`src/rtl/store_align_unit.sv`:
```
// Store alignment: turns a byte-addressed SB/SH/SW into one or two
// word-aligned write beats with byte enables, stalling until acked.
module store_align_unit (
  input  logic        clk,
  input  logic        rst,
  input  logic        store_valid,
  input  logic [1:0]  store_type,
  input  logic [31:0] addr,
  input  logic [31:0] wdata,
  input  logic        mem_ack,
  output logic [31:0] mem_addr,
  output logic [31:0] mem_wdata,
  output logic [3:0]  mem_we,
  output logic        stall,
  output logic        done
);

  typedef enum logic [1:0] {
    IDLE  = 2'd0,
    BEAT0 = 2'd1,
    BEAT1 = 2'd2
  } state_t;

  state_t      state;
  logic [1:0]  k_q;
  logic [29:0] word_q;
  logic [31:0] data_q;
  logic [3:0]  base_q;
  logic        split_q;

  logic        req;
  logic        is_sh;
  logic        is_sw;
  logic [3:0]  base_in;
  logic        split_in;
  logic [31:0] b0_data;
  logic [3:0]  b0_we;
  logic [5:0]  b1_sh;
  logic [2:0]  b1_msh;
  logic [31:0] b1_data;
  logic [3:0]  b1_we;
  logic [31:0] b1_addr;

  assign req   = store_valid & (store_type != 2'b00);
  assign is_sh = (store_type == 2'b10);
  assign is_sw = (store_type == 2'b11);

  always_comb begin
    base_in = 4'b0000;
    unique case (1'b1)
      (store_type == 2'b01): base_in = 4'b0001;
      is_sh:                 base_in = 4'b0011;
      is_sw:                 base_in = 4'b1111;
      default:               base_in = 4'b0000;
    endcase
  end

  assign split_in = (is_sh & (addr[1:0] == 2'd3))
                  | (is_sw & (addr[1:0] != 2'd0));

  assign b0_data = wdata << {addr[1:0], 3'b000};
  assign b0_we   = base_in << addr[1:0];

  // second beat only exists for k!=0, so both shift amounts stay in range
  assign b1_sh   = 6'd32 - {1'b0, k_q, 3'b000};
  assign b1_msh  = 3'd4 - {1'b0, k_q};
  assign b1_data = data_q >> b1_sh;
  assign b1_we   = base_q >> b1_msh;
  assign b1_addr = {word_q + 30'd1, 2'b00};

  assign done = mem_ack & (((state == BEAT0) & ~split_q)
                           | (state == BEAT1));
  assign stall = ((state == IDLE) & req)
               | ((state != IDLE) & ~done);

  always_ff @(posedge clk or posedge rst) begin
    if (rst) begin
      state     <= IDLE;
      k_q       <= 2'd0;
      word_q    <= 30'd0;
      data_q    <= 32'd0;
      base_q    <= 4'd0;
      split_q   <= 1'b0;
      mem_addr  <= 32'd0;
      mem_wdata <= 32'd0;
      mem_we    <= 4'd0;
    end else begin
      unique case (state)
        IDLE: begin
          if (req) begin
            k_q       <= addr[1:0];
            word_q    <= addr[31:2];
            data_q    <= wdata;
            base_q    <= base_in;
            split_q   <= split_in;
            mem_addr  <= {addr[31:2], 2'b00};
            mem_wdata <= b0_data;
            mem_we    <= b0_we;
            state     <= BEAT0;
          end
        end
        BEAT0: begin
          if (mem_ack) begin
            if (split_q) begin
              mem_addr  <= b1_addr;
              mem_wdata <= b1_data;
              mem_we    <= b1_we;
              state     <= BEAT1;
            end else begin
              mem_addr  <= 32'd0;
              mem_wdata <= 32'd0;
              mem_we    <= 4'd0;
              state     <= IDLE;
            end
          end
        end
        BEAT1: begin
          if (mem_ack) begin
            mem_addr  <= 32'd0;
            mem_wdata <= 32'd0;
            mem_we    <= 4'd0;
            state     <= IDLE;
          end
        end
        default: begin
          mem_addr  <= 32'd0;
          mem_wdata <= 32'd0;
          mem_we    <= 4'd0;
          state     <= IDLE;
        end
      endcase
    end
  end

endmodule

```
`config.mk`:
```
export PLATFORM = ihp-sg13g2
export DESIGN_NAME = store_align_unit
export DESIGN_NICKNAME = d
export VERILOG_FILES = /design/src/rtl/store_align_unit.sv
export SDC_FILE = /design/constraint.sdc
export NUM_CORES = 1
export LEC_CHECK = 0
export ABC_AREA = 1
export BUFFER_PORTS_ARGS = -buffer_cell sg13g2_buf_2
export CORE_MARGIN = 30
export CORE_UTILIZATION = 40
export CTS_CLUSTER_SIZE = 5
export DETAILED_ROUTE_END_ITERATION = 8
export PLACE_DENSITY = 0.72
export SLEW_MARGIN = 20
export SYNTH_ARGS = -nofsm -noshare
export SYNTH_HDL_FRONTEND = slang
export SYNTH_SLANG_ARGS = --single-unit
```
`constraint.sdc`:
```
create_clock -name clk -period 8.4 [get_ports clk]
set_input_delay 1.68 -clock clk [delete_from_list [all_inputs] [get_ports clk]]
set_output_delay 1.68 -clock clk [all_outputs]
set_load 0.05 [all_outputs]
```
==> results of run 1 <==
## metrics by stage
step                setup WS (ps)  total power (W)  hold slack, ps  instance area (sq um)
floorplan                    4340          0.00205             277                  11700
global placement             4550          0.00235             280                  13100
detailed placement           4520          0.00237             282                  13100
CTS                          4510          0.00317             290                  14600
global route                 4450          0.00332             296                  14600
finish                       4510          0.00315             288                  14600
## report_power, final
group          switching, W  internal [W]
sequential        0.0000996       0.00123
clock              0.000224      0.000563
combinational      0.000707      0.000324
total               0.00103       0.00212
## metal layers
metal	routed length [microns]	up-vias	part of all wire, %	track usage (%)
Metal1	-	3123	-	-
Metal2	14400	2657	52	16.8
Metal3	12400	130	45	11.1
Metal4	1020	0	3.7	0.251
Metal5	0	-	0	0
## final cells by class
| class | count | area (sq um) | share of cell area, % |
|---|---|---|---|
| Sequential cell | 127 | 6220 | 42.5 |
| Inverter | 108 | 590 | 4.03 |
| Timing Repair Buffer | 215 | 1810 | 12.4 |
| Clock buffer | 49 | 1500 | 10.3 |
| Tie cell | 2 | 14.5 | 0.0992 |
| Clock inverter | 1 | 5.44 | 0.0372 |
| Multi-Input combinational cell | 497 | 4490 | 30.7 |
## worst max-delay path: cells and delay by family
kind / cells / cell delay [ps]
AND/OR/NAND/NOR: 2 / 180
buffers and inverters: 2 / 220
AO/OA/AOI/OAI: 1 / 120
## placed cells by master, fill, tap and decap left out, types with 5 or more instances in the layout
master	n
a21o_1	7
a21oi_1	54
a22oi_1	54
buf_1	78
buf_16	16
buf_2	137
buf_8	33
dfrbpq_1	127
inv_1	108
mux2_1	14
nand2_1	139
nand3_1	49
nor2_1	67
nor3_2	5
o21ai_1	82
## sequential cells by signal, indices dropped and copies added (netlist names)
signal / count
mem_we: 4
mem_addr: 30
split_q: 1
data_q: 24
word_q: 30
mem_wdata: 32
k_q: 2
base_q: 2
state: 2
## logic make-up (layout without fill, tap and decap cells)
family / Yosys count / after routing / synth area share (%)
and+or+nand+nor: 278 / 278 / 18.9
AOI/OAI and AO/OA: 202 / 202 / 17.0
buffers and inverters: 154 / 373 / 8.06
DFF: 127 / 127 / 53.4
muxes: 15 / 15 / 2.35
xor gates and xnor gates: 2 / 2 / 0.249
other: 1 / 2 / 0.0623
## worst max-delay path by stage
stage	from	end	slack, ps	depth (start not counted)
floorplan	rst	base_q[1]	4340	1
global placement	store_type[1]	stall	4550	5
detailed placement	store_type[1]	stall	4520	5
CTS	store_type[1]	stall	4510	5
global route	store_type[1]	stall	4450	5
finish	store_type[1]	stall	4510	5
==> results_dict.tcl, run 1 <==
set metrics [dict create \
    reg2reg_slack_ps 5690 \
    grt_pass1_wl_mm 42.1 \
    num_antenna_cells 0 \
    netlist.area_leader.share_pct 53.4 \
    synth_area_sq_mm 0.0117 \
    r2r_end "mem_addr[31]" \
    dieArea_sq_mm 0.0532 \
    setup.worst_path.class "primary input to primary output" \
    p_leak_nw 987 \
    max_slew_margin_pct 78.7 \
    hold-path-endpoint "mem_we[0]" \
    floorplan.initialDensity_pct 40.2 \
    routed_wl_mm 27.8 \
    layout-drive-gt1-share_pct 19.7 \
    synthMostInstantiatedCell "nand2_1" \
    num_rows 45 \
    rsz0062_at_grt "false" \
    postCtsSetupRepairBufs 0 \
    die-width_microns 231 \
    fanout_violations 1 \
    tightest_slew_ps 534 \
    wl_per_cell_microns 27.8 \
    worst_r2r_path_depth 14 \
    cp-start-kind "primary input" \
    instances_no_fill 999 \
    die_h_microns 231 \
    status "finished, violations left" \
    peakVddDrop_mv 2.07 \
    drc 0 \
    coreArea_sq_mm 0.0290 \
    crit_arrival_ps 2210 \
    htreeDepth 5 \
    io_pins 140 \
    cts_max_path_buffers 3 \
    crit_path_max_fanout 4 \
    worstPathCellList "buf_2, nor2_1, o21ai_1, nor2b_1, buf_2" \
    setup_viol 0 \
    clock_latency_ps 360 \
    clockRootBuffer "buf_8" \
    holdPathStages 2 \
    netlist_top_cells_count "nand2_1 (139), dfrbpq_1 (127), inv_1 (107)" \
    slowest_stage "buf_2" \
    critPathMaxStageDelay_ps 150 \
    firstDrtPassIters 4 \
    fmax_mhz 257 \
    worstPathRequired_ps 6720 \
    seq_area_frac_synth_pct 53.4 \
    synth_area_per_cell_sq_um 15.0 \
    synthToLayoutAreaGrowth_pct 25.5 \
    avgViaCountPerCell 5.92 \
    maxSlewViolCount 0 \
    num_vias 5910 \
    skew_ps 4.53 \
    hold_path.class "register to register" \
    hpwl_mm 22.0 \
    period_needed_ps 3890 \
    track_usage_pct 6.86 \
    ys_seq_elements 127 \
    cap_violations 0 \
    nFillCells 1702 \
    io_buffer_count 137 \
    tapCellCount 0 \
    ys_top_cells_by_area "dfrbpq_1 (53%), nand2_1 (8.7%), o21ai_1 (6.4%)" \
    cts_buffers 49 \
    path_clk_slew_ps 20 \
    power_density_mw_per_mm2 215 \
    yosys_warnings 1 \
    synth_cells 779 \
    placed_cells 949 \
    gr-total-overflow 0 \
    ant_nets 0 \
    grt_antenna_before_repair 0 \
    cts_tree "done" \
    clock-sinks 127 \
    hold_viol_final 0 \
    post_cts_resized 0 \
    cp_common_cell "buf_2" \
    gp_congestion 0.530 \
    grt_pass1_vias 6178 \
    worst_setup_path_end_kind "primary output" \
    hp-start "mem_we[0]" \
    grt_max_degree 17 \
    setup_tns_ps 0 \
    r2r_start "word_q[0]" \
    ys_types 26 \
    nets 1070 \
    utilization_pct 50.5 \
    failed_checks "fanout limit" \
    drtIter0Drc 246 \
    ys.flop_type "dfrbpq_1" \
    postCtsHoldBufs 0 \
    yosysTopAreaCell "dfrbpq_1" \
    finalCritPeriodShare_pct 46.3 \
]
Note: power is estimated with default switching activity, not from simulation.
==> inputs of run 2 (changes only) <==
--- a/config.mk
+++ b/config.mk
@@ -5,13 +5,13 @@
 export SDC_FILE = /design/constraint.sdc
 export NUM_CORES = 1
 export LEC_CHECK = 0
-export ABC_AREA = 1
+export ABC_AREA = 0
 export BUFFER_PORTS_ARGS = -buffer_cell sg13g2_buf_2
 export CORE_MARGIN = 30
 export CORE_UTILIZATION = 40
 export CTS_CLUSTER_SIZE = 5
 export DETAILED_ROUTE_END_ITERATION = 8
-export PLACE_DENSITY = 0.72
+export PLACE_DENSITY = 0.74
 export SLEW_MARGIN = 20
 export SYNTH_ARGS = -nofsm -noshare
 export SYNTH_HDL_FRONTEND = slang
==> constraint.sdc (replaced) <==
create_clock -name clk -period 3.1 [get_ports clk]
set_input_delay 0.62 -clock clk [delete_from_list [all_inputs] [get_ports clk]]
set_output_delay 0.62 -clock clk [all_outputs]
set_load 0.05 [all_outputs]
==> run 2 against run 1 <==
The run still ends with fanout limit unresolved. Clock skew is 7.3 ps higher. Synthesized area up 2.7%. Register-to-register slack got worse by 4200 ps. Utilization fell by 0.32 points. Critical path type unchanged. Critical endpoint unchanged. Highest routed layer unchanged.
==> results_dict.tcl, run 2 <==
set metrics [dict create \
    layout-drive-gt1-share_pct 22.1 \
    io_pins 140 \
    p_sw_w 0.00182 \
    fanout_violations 1 \
    setup_tns_ps 0 \
    postCtsHoldBufs 0 \
    hold_path.class "register to register" \
    tapCellCount 0 \
    grt_pass1_wl_mm 41.5 \
    status "finished, violations left" \
    critPathMaxStageDelay_ps 190 \
    num_rows 45 \
    synth_area_per_cell_sq_um 18.1 \
    max_slew_margin_pct 83.8 \
    pwr-share-comb_pct 22.5 \
    tightest_slew_ps 407 \
    ys.flop_type "dfrbpq_1" \
    dieArea_sq_mm 0.0543 \
    crit_arrival_ps 1230 \
    netlist_top_cells_count "dfrbpq_1 (127), o21ai_1 (91), mux2_1 (78)" \
    power_density_mw_per_mm2 465 \
    cts_tree "done" \
    cts_buffers 49 \
    firstDrtPassIters 5 \
    die-width_microns 233 \
    netlist.area_leader.share_pct 52.0 \
    gp_congestion 0.524 \
    num_antenna_cells 0 \
    post_cts_resized 0 \
    ant_nets 0 \
    layout_common_cells "buf_2 (139), dfrbpq_1 (127), o21ai_1 (91)" \
    ys_seq_elements 127 \
    path_clk_slew_ps 20 \
    worst_setup_path_end_kind "primary output" \
    setup.worst_path.class "primary input to primary output" \
    grt_antenna_before_repair 0 \
    seq_area_frac_synth_pct 52.0 \
    maxSlewViolCount 0 \
    gr-total-overflow 0 \
    reg2reg_slack_ps 1540 \
    worstPathRequired_ps 2480 \
    die_h_microns 233 \
    clockRootBuffer "buf_8" \
    rsz0062_at_grt "false" \
    drtIter0Drc 285 \
    postCtsSetupRepairBufs 0 \
    hold_viol_final 0 \
    htreeDepth 5 \
    cap_violations 0 \
    grt_pass1_vias 5816 \
    finalPower_w 0.00683 \
    crit_path_max_fanout 8 \
    grt_max_degree 17 \
    failed_checks "fanout limit" \
    avgViaCountPerCell 6.46 \
    synth_cells 661 \
    top_regs "mem_wdata x32, mem_addr x30, word_q x30" \
    worstPathCellList "buf_2, o21ai_1, a21oi_1, buf_2" \
    crit_buf_inv 2 \
    ys_top_cells_by_area "dfrbpq_1 (52%), mux2_1 (12%), o21ai_1 (6.9%)" \
    p_leak_nw 1020 \
    path_delay_family "compound AO/OA/AOI/OAI gates" \
    drc 0 \
    synthMostInstantiatedCell "dfrbpq_1" \
    slowest_stage "o21ai_1" \
    ys_types 29 \
    synth_area_sq_mm 0.0120 \
    wl_per_cell_microns 32.6 \
    instances_no_fill 866 \
    nets 937 \
    internal_power_w 0.00501 \
    hpwl_mm 22.7 \
    cp-start-kind "primary input" \
    cp_common_cell "buf_2" \
    num_vias 5598 \
    clock-sinks 127 \
    placed_cells 816 \
    sequentialPowerShare_pct 46.3 \
    track_usage_pct 6.83 \
    yosysTopAreaCell "dfrbpq_1" \
    cts_max_path_buffers 3 \
    period_needed_ps 1850 \
    peakVddDrop_mv 10.7 \
    clock_latency_ps 370 \
    coreArea_sq_mm 0.0293 \
    dp_slack_ps 1160 \
    switching_share_pct 26.7 \
    regMostFlops "mem_wdata" \
    floorplan.initialDensity_pct 40.8 \
    largest_reg_flops 32 \
    setup_ws_ps 1250 \
    synthToLayoutAreaGrowth_pct 22.8 \
    yosys_warnings 1 \
    layout_commonest_cell "buf_2" \
    p_clk_share_pct 31.2 \
    routed_wl_mm 28.2 \
    io_buffer_count 137 \
    finalCritPeriodShare_pct 59.6 \
    fmax_mhz 542 \
    setup_viol 0 \
    skew_ps 11.8 \
]
## run 2: changes by cell type in the layout (fill, tap and decap cells not counted), moves of 19 or more
cell / previous run / this run
a21oi_1: 54 / 27
nand3_1: 49 / 26
nand2_1: 139 / 68
mux2_1: 14 / 78
inv_1: 108 / 21
nor2b_1: 2 / 21
nor2_1: 67 / 14
## run 2: path summary, 6_finish.rpt
check / startpoint / endpoint / cells past startpoint
max: store_type[1] / stall / 4
min: mem_wdata[23] / mem_wdata[23] / 2
max reg2reg: state[1] / data_q[29] / 5
min reg2reg: mem_wdata[23] / mem_wdata[23] / 2
max in group asynchronous: rst / mem_addr[29] / 5
min in group asynchronous: rst / data_q[14] / 2
## run 2: through the flow
| stage | area [sq um] | hold WS (ps) | util, % |
|---|---|---|---|
| after detailed placement | 13200 | 276 | 45.0 |
| final | 14700 | 279 | 50.2 |
| after CTS | 14700 | 283 | 50.2 |
| after global routing | 14700 | 300 | 50.2 |
| after floorplan | 12000 | 265 | - |
| after global placement | 13200 | 271 | 45.0 |
## run 2: final cells by class
cell class                 instances  area (sq um)
multi-input combinational        449          5010
clock inverter                     1          5.44
tie                                2          14.5
timing repair buffer             218          1830
inverter                          20           109
clock buffer                      49          1500
fill                            1640         14600
sequential                       127          6220
## run 2: power by group through the flow
| stage | Sequential, W | Combinational (W) | Clock, W |
|---|---|---|---|
| final | 0.00316 | 0.00153 | 0.00214 |
| after floorplan | 0.00349 | 0.000785 | 0 |
| after detailed placement | 0.00318 | 0.00154 | 0 |
| after global placement | 0.00317 | 0.00152 | 0 |
| after global routing | 0.00321 | 0.00166 | 0.00223 |
| after CTS | 0.00317 | 0.00155 | 0.00215 |
## run 2: worst register-to-register path, delay by kind of cell (launching register included)
| family | cells | stage delay [ps] |
|---|---|---|
| and+or+nand+nor | 2 | 550 |
| buffers and inverters | 2 | 470 |
| muxes | 1 | 220 |
| DFF | 1 | 200 |
## run 2: per-layer routing
layer	GRT usage, %	wire length (microns)
Metal2	16.8	14300
Metal3	11.0	12700
Metal4	0.0480	1170
Metal5	0	0
## run 2: cell families (layout without fill, tap and decap cells)
logic type | Yosys count | count (layout) | synth area share, %
and+or+nand+nor | 166 | 166 | 12.3
buffers and inverters | 84 | 288 | 6.07
other | 1 | 2 | 0.0607
DFF | 127 | 127 | 52.0
AOI/OAI and AO/OA | 176 | 176 | 14.2
xor gates and xnor gates | 29 | 29 | 3.52
muxes | 78 | 78 | 11.8
==> inputs of run 3 (changes only) <==
--- a/config.mk
+++ b/config.mk
@@ -5,13 +5,13 @@
 export SDC_FILE = /design/constraint.sdc
 export NUM_CORES = 1
 export LEC_CHECK = 0
-export ABC_AREA = 0
+export ABC_AREA = 1
 export BUFFER_PORTS_ARGS = -buffer_cell sg13g2_buf_2
 export CORE_MARGIN = 30
 export CORE_UTILIZATION = 40
 export CTS_CLUSTER_SIZE = 5
 export DETAILED_ROUTE_END_ITERATION = 8
-export PLACE_DENSITY = 0.74
+export PLACE_DENSITY = 0.75
 export SLEW_MARGIN = 20
 export SYNTH_ARGS = -nofsm -noshare
 export SYNTH_HDL_FRONTEND = slang
==> constraint.sdc (replaced) <==
create_clock -name clk -period 1.6 [get_ports clk]
set_input_delay 0.32 -clock clk [delete_from_list [all_inputs] [get_ports clk]]
set_output_delay 0.32 -clock clk [all_outputs]
set_load 0.05 [all_outputs]
==> run 3 against run 2 <==
The flow finishes with violations (fanout limit, setup timing). Via count is 9.9% higher. Power is 150% higher. Design area is 2.7% higher. Combinational power grew to 3.8 times the previous value. Flip-flop and latch count stayed put. Clock power is 94% higher. Largest cell class unchanged.
==> results_dict.tcl, run 3 (synthesis results as in run 1) <==
set metrics [dict create \
    htreeDepth 5 \
    wl_metal3_mm 12.9 \
    rsz0062_at_grt "true" \
    drtIter0Drc 368 \
    num_vias 6154 \
    clock_latency_ps 370 \
    holdPathStages 3 \
    hpwl_mm 22.5 \
    seqCellArea_sq_mm 0.00622 \
    io_buffer_count 137 \
    hold_viol_final 0 \
    cts_buffers 49 \
    instances_no_fill 1044 \
    crit_arrival_ps 2180 \
    layout_commonest_cell "buf_2" \
    tapCellCount 0 \
    failed_checks "fanout limit, setup timing" \
    die_h_microns 231 \
    fmax_mhz 518 \
    period_needed_ps 1930 \
    num_antenna_cells 0 \
    clockRootBuffer "buf_8" \
    num_rows 45 \
    setup_tns_ps -2080 \
    clock-sinks 127 \
    hold-path-endpoint "data_q[20]" \
    drc 0 \
    power_density_mw_per_mm2 1120 \
    path_clk_slew_ps 20 \
    routed_wl_mm 28.9 \
    layout-drive-gt1-share_pct 22.0 \
    top_regs "mem_wdata x32, mem_addr x30, word_q x30" \
    synthToLayoutAreaGrowth_pct 29.6 \
    nets 1114 \
    fanout_violations 1 \
    utilization_pct 52.1 \
    postCtsHoldBufs 0 \
    hp-start "wdata[20]" \
    layout_common_cells "buf_2 (157), nand2_1 (138), dfrbpq_1 (126)" \
    setup.worst_path.class "register to register" \
    track_usage_pct 7.10 \
    firstDrtPassIters 4 \
    grt_pass1_wl_mm 43.4 \
    floorplan.initialDensity_pct 40.2 \
    largest_reg_flops 32 \
    maxSlewViolCount 0 \
    regMostFlops "mem_wdata" \
    dieArea_sq_mm 0.0532 \
    setup_viol 9 \
    p_leak_nw 962 \
    io_pins 140 \
    worst_setup_path_end_kind "register" \
    cts_tree "done" \
    r2r_end "mem_addr[31]" \
    hold_path.class "primary input to register" \
    worstPathRequired_ps 1850 \
    grt_max_degree 17 \
    dp_slack_ps -355 \
    ant_nets 0 \
    gp_congestion 0.537 \
    placed_cells 987 \
    cp-start-kind "register" \
    setup_ws_ps -330 \
    gr-total-overflow 0 \
    wl_per_cell_microns 27.7 \
    skew_ps 6.72 \
    avgViaCountPerCell 5.89 \
    r2r_start "word_q[0]" \
    grt_pass1_vias 6363 \
    coreArea_sq_mm 0.0290 \
    die-width_microns 231 \
    max_slew_margin_pct 85.4 \
    peakVddDrop_mv 13.0 \
    wl_metal2_mm 14.8 \
    dr.max_layer_used "Metal5" \
    multi_input_area_sq_mm 0.00450 \
    crit_path_max_fanout 3 \
    cap_violations 0 \
    finalCritPeriodShare_pct 121 \
    nFillCells 1693 \
    status "finished, violations left" \
    dr_wl_metal4_mm 1.22 \
    grt_antenna_before_repair 0 \
    worst_r2r_path_depth 16 \
    tightest_slew_ps 365 \
    reg2reg_slack_ps -330 \
    cts_max_path_buffers 3 \
]
-- run 3: where the power goes --
group          internal [W]  switching (W)
registers           0.00646       0.000532
clock network       0.00297        0.00119
logic               0.00194        0.00385
-- run 3: how the worst max path moves through the flow --
stage / depth (start not counted) / start / end / slack [ps]
floorplan: 14 / word_q[0] / mem_addr[31] / -440
global placement: 16 / word_q[0] / mem_addr[31] / -260
detailed placement: 16 / word_q[0] / mem_addr[31] / -360
CTS: 16 / word_q[0] / mem_addr[31] / -360
global route: 16 / word_q[0] / mem_addr[31] / -560
finish: 16 / word_q[0] / mem_addr[31] / -330
-- run 3: worst max-delay path, stage by stage (launching register included) --
cell	delay (ps)
dfrbpq_2	190
nand2_2	60
nor3_2	80
nand4_1	170
nor3_2	120
nand4_1	100
buf_2	100
nor3_2	110
nand4_1	160
nor3_2	120
nand4_1	100
buf_2	110
nor3_2	120
nand2_2	80
nand2_2	40
nand3_1	90
a21oi_2	70
-- run 3: cell type report --
type / count / area share [%]
repair buffers: 259 / 14.9
clock buffers: 50 / 10.0
inverters: 108 / 3.96
tie cells: 2 / 0.0961
clock inverters: 1 / 0.0360
flip-flops and latches: 127 / 41.2
multi-input cells: 497 / 29.8
-- run 3: metrics by stage --
step | area (sq um) | hold WS (ps) | total power, W
3_3_place_gp | 13500 | 279 | 0.0127
6_report | 15100 | 125 | 0.0169
4_1_cts | 15100 | 92.6 | 0.0170
3_5_place_dp | 13500 | 281 | 0.0128
2_1_floorplan | 11700 | 277 | 0.0107
5_1_grt | 15100 | 92.9 | 0.0178
-- run 3: timing repair --
| action | 4_1_cts | 5_1_grt |
|---|---|---|
| gates resized for setup | 0 | 6 |
| setup buffers | 38 | 4 |
| pin swaps | 0 | 5 |
| setup endpoints to repair | 10 | 17 |
-- run 3: layer usage --
layer | vias up | global-route usage [%]
Metal5 | - | 0
Metal4 | 2 | 0.404
Metal3 | 166 | 11.4
Metal1 | 3205 | -
Metal2 | 2781 | 17.2
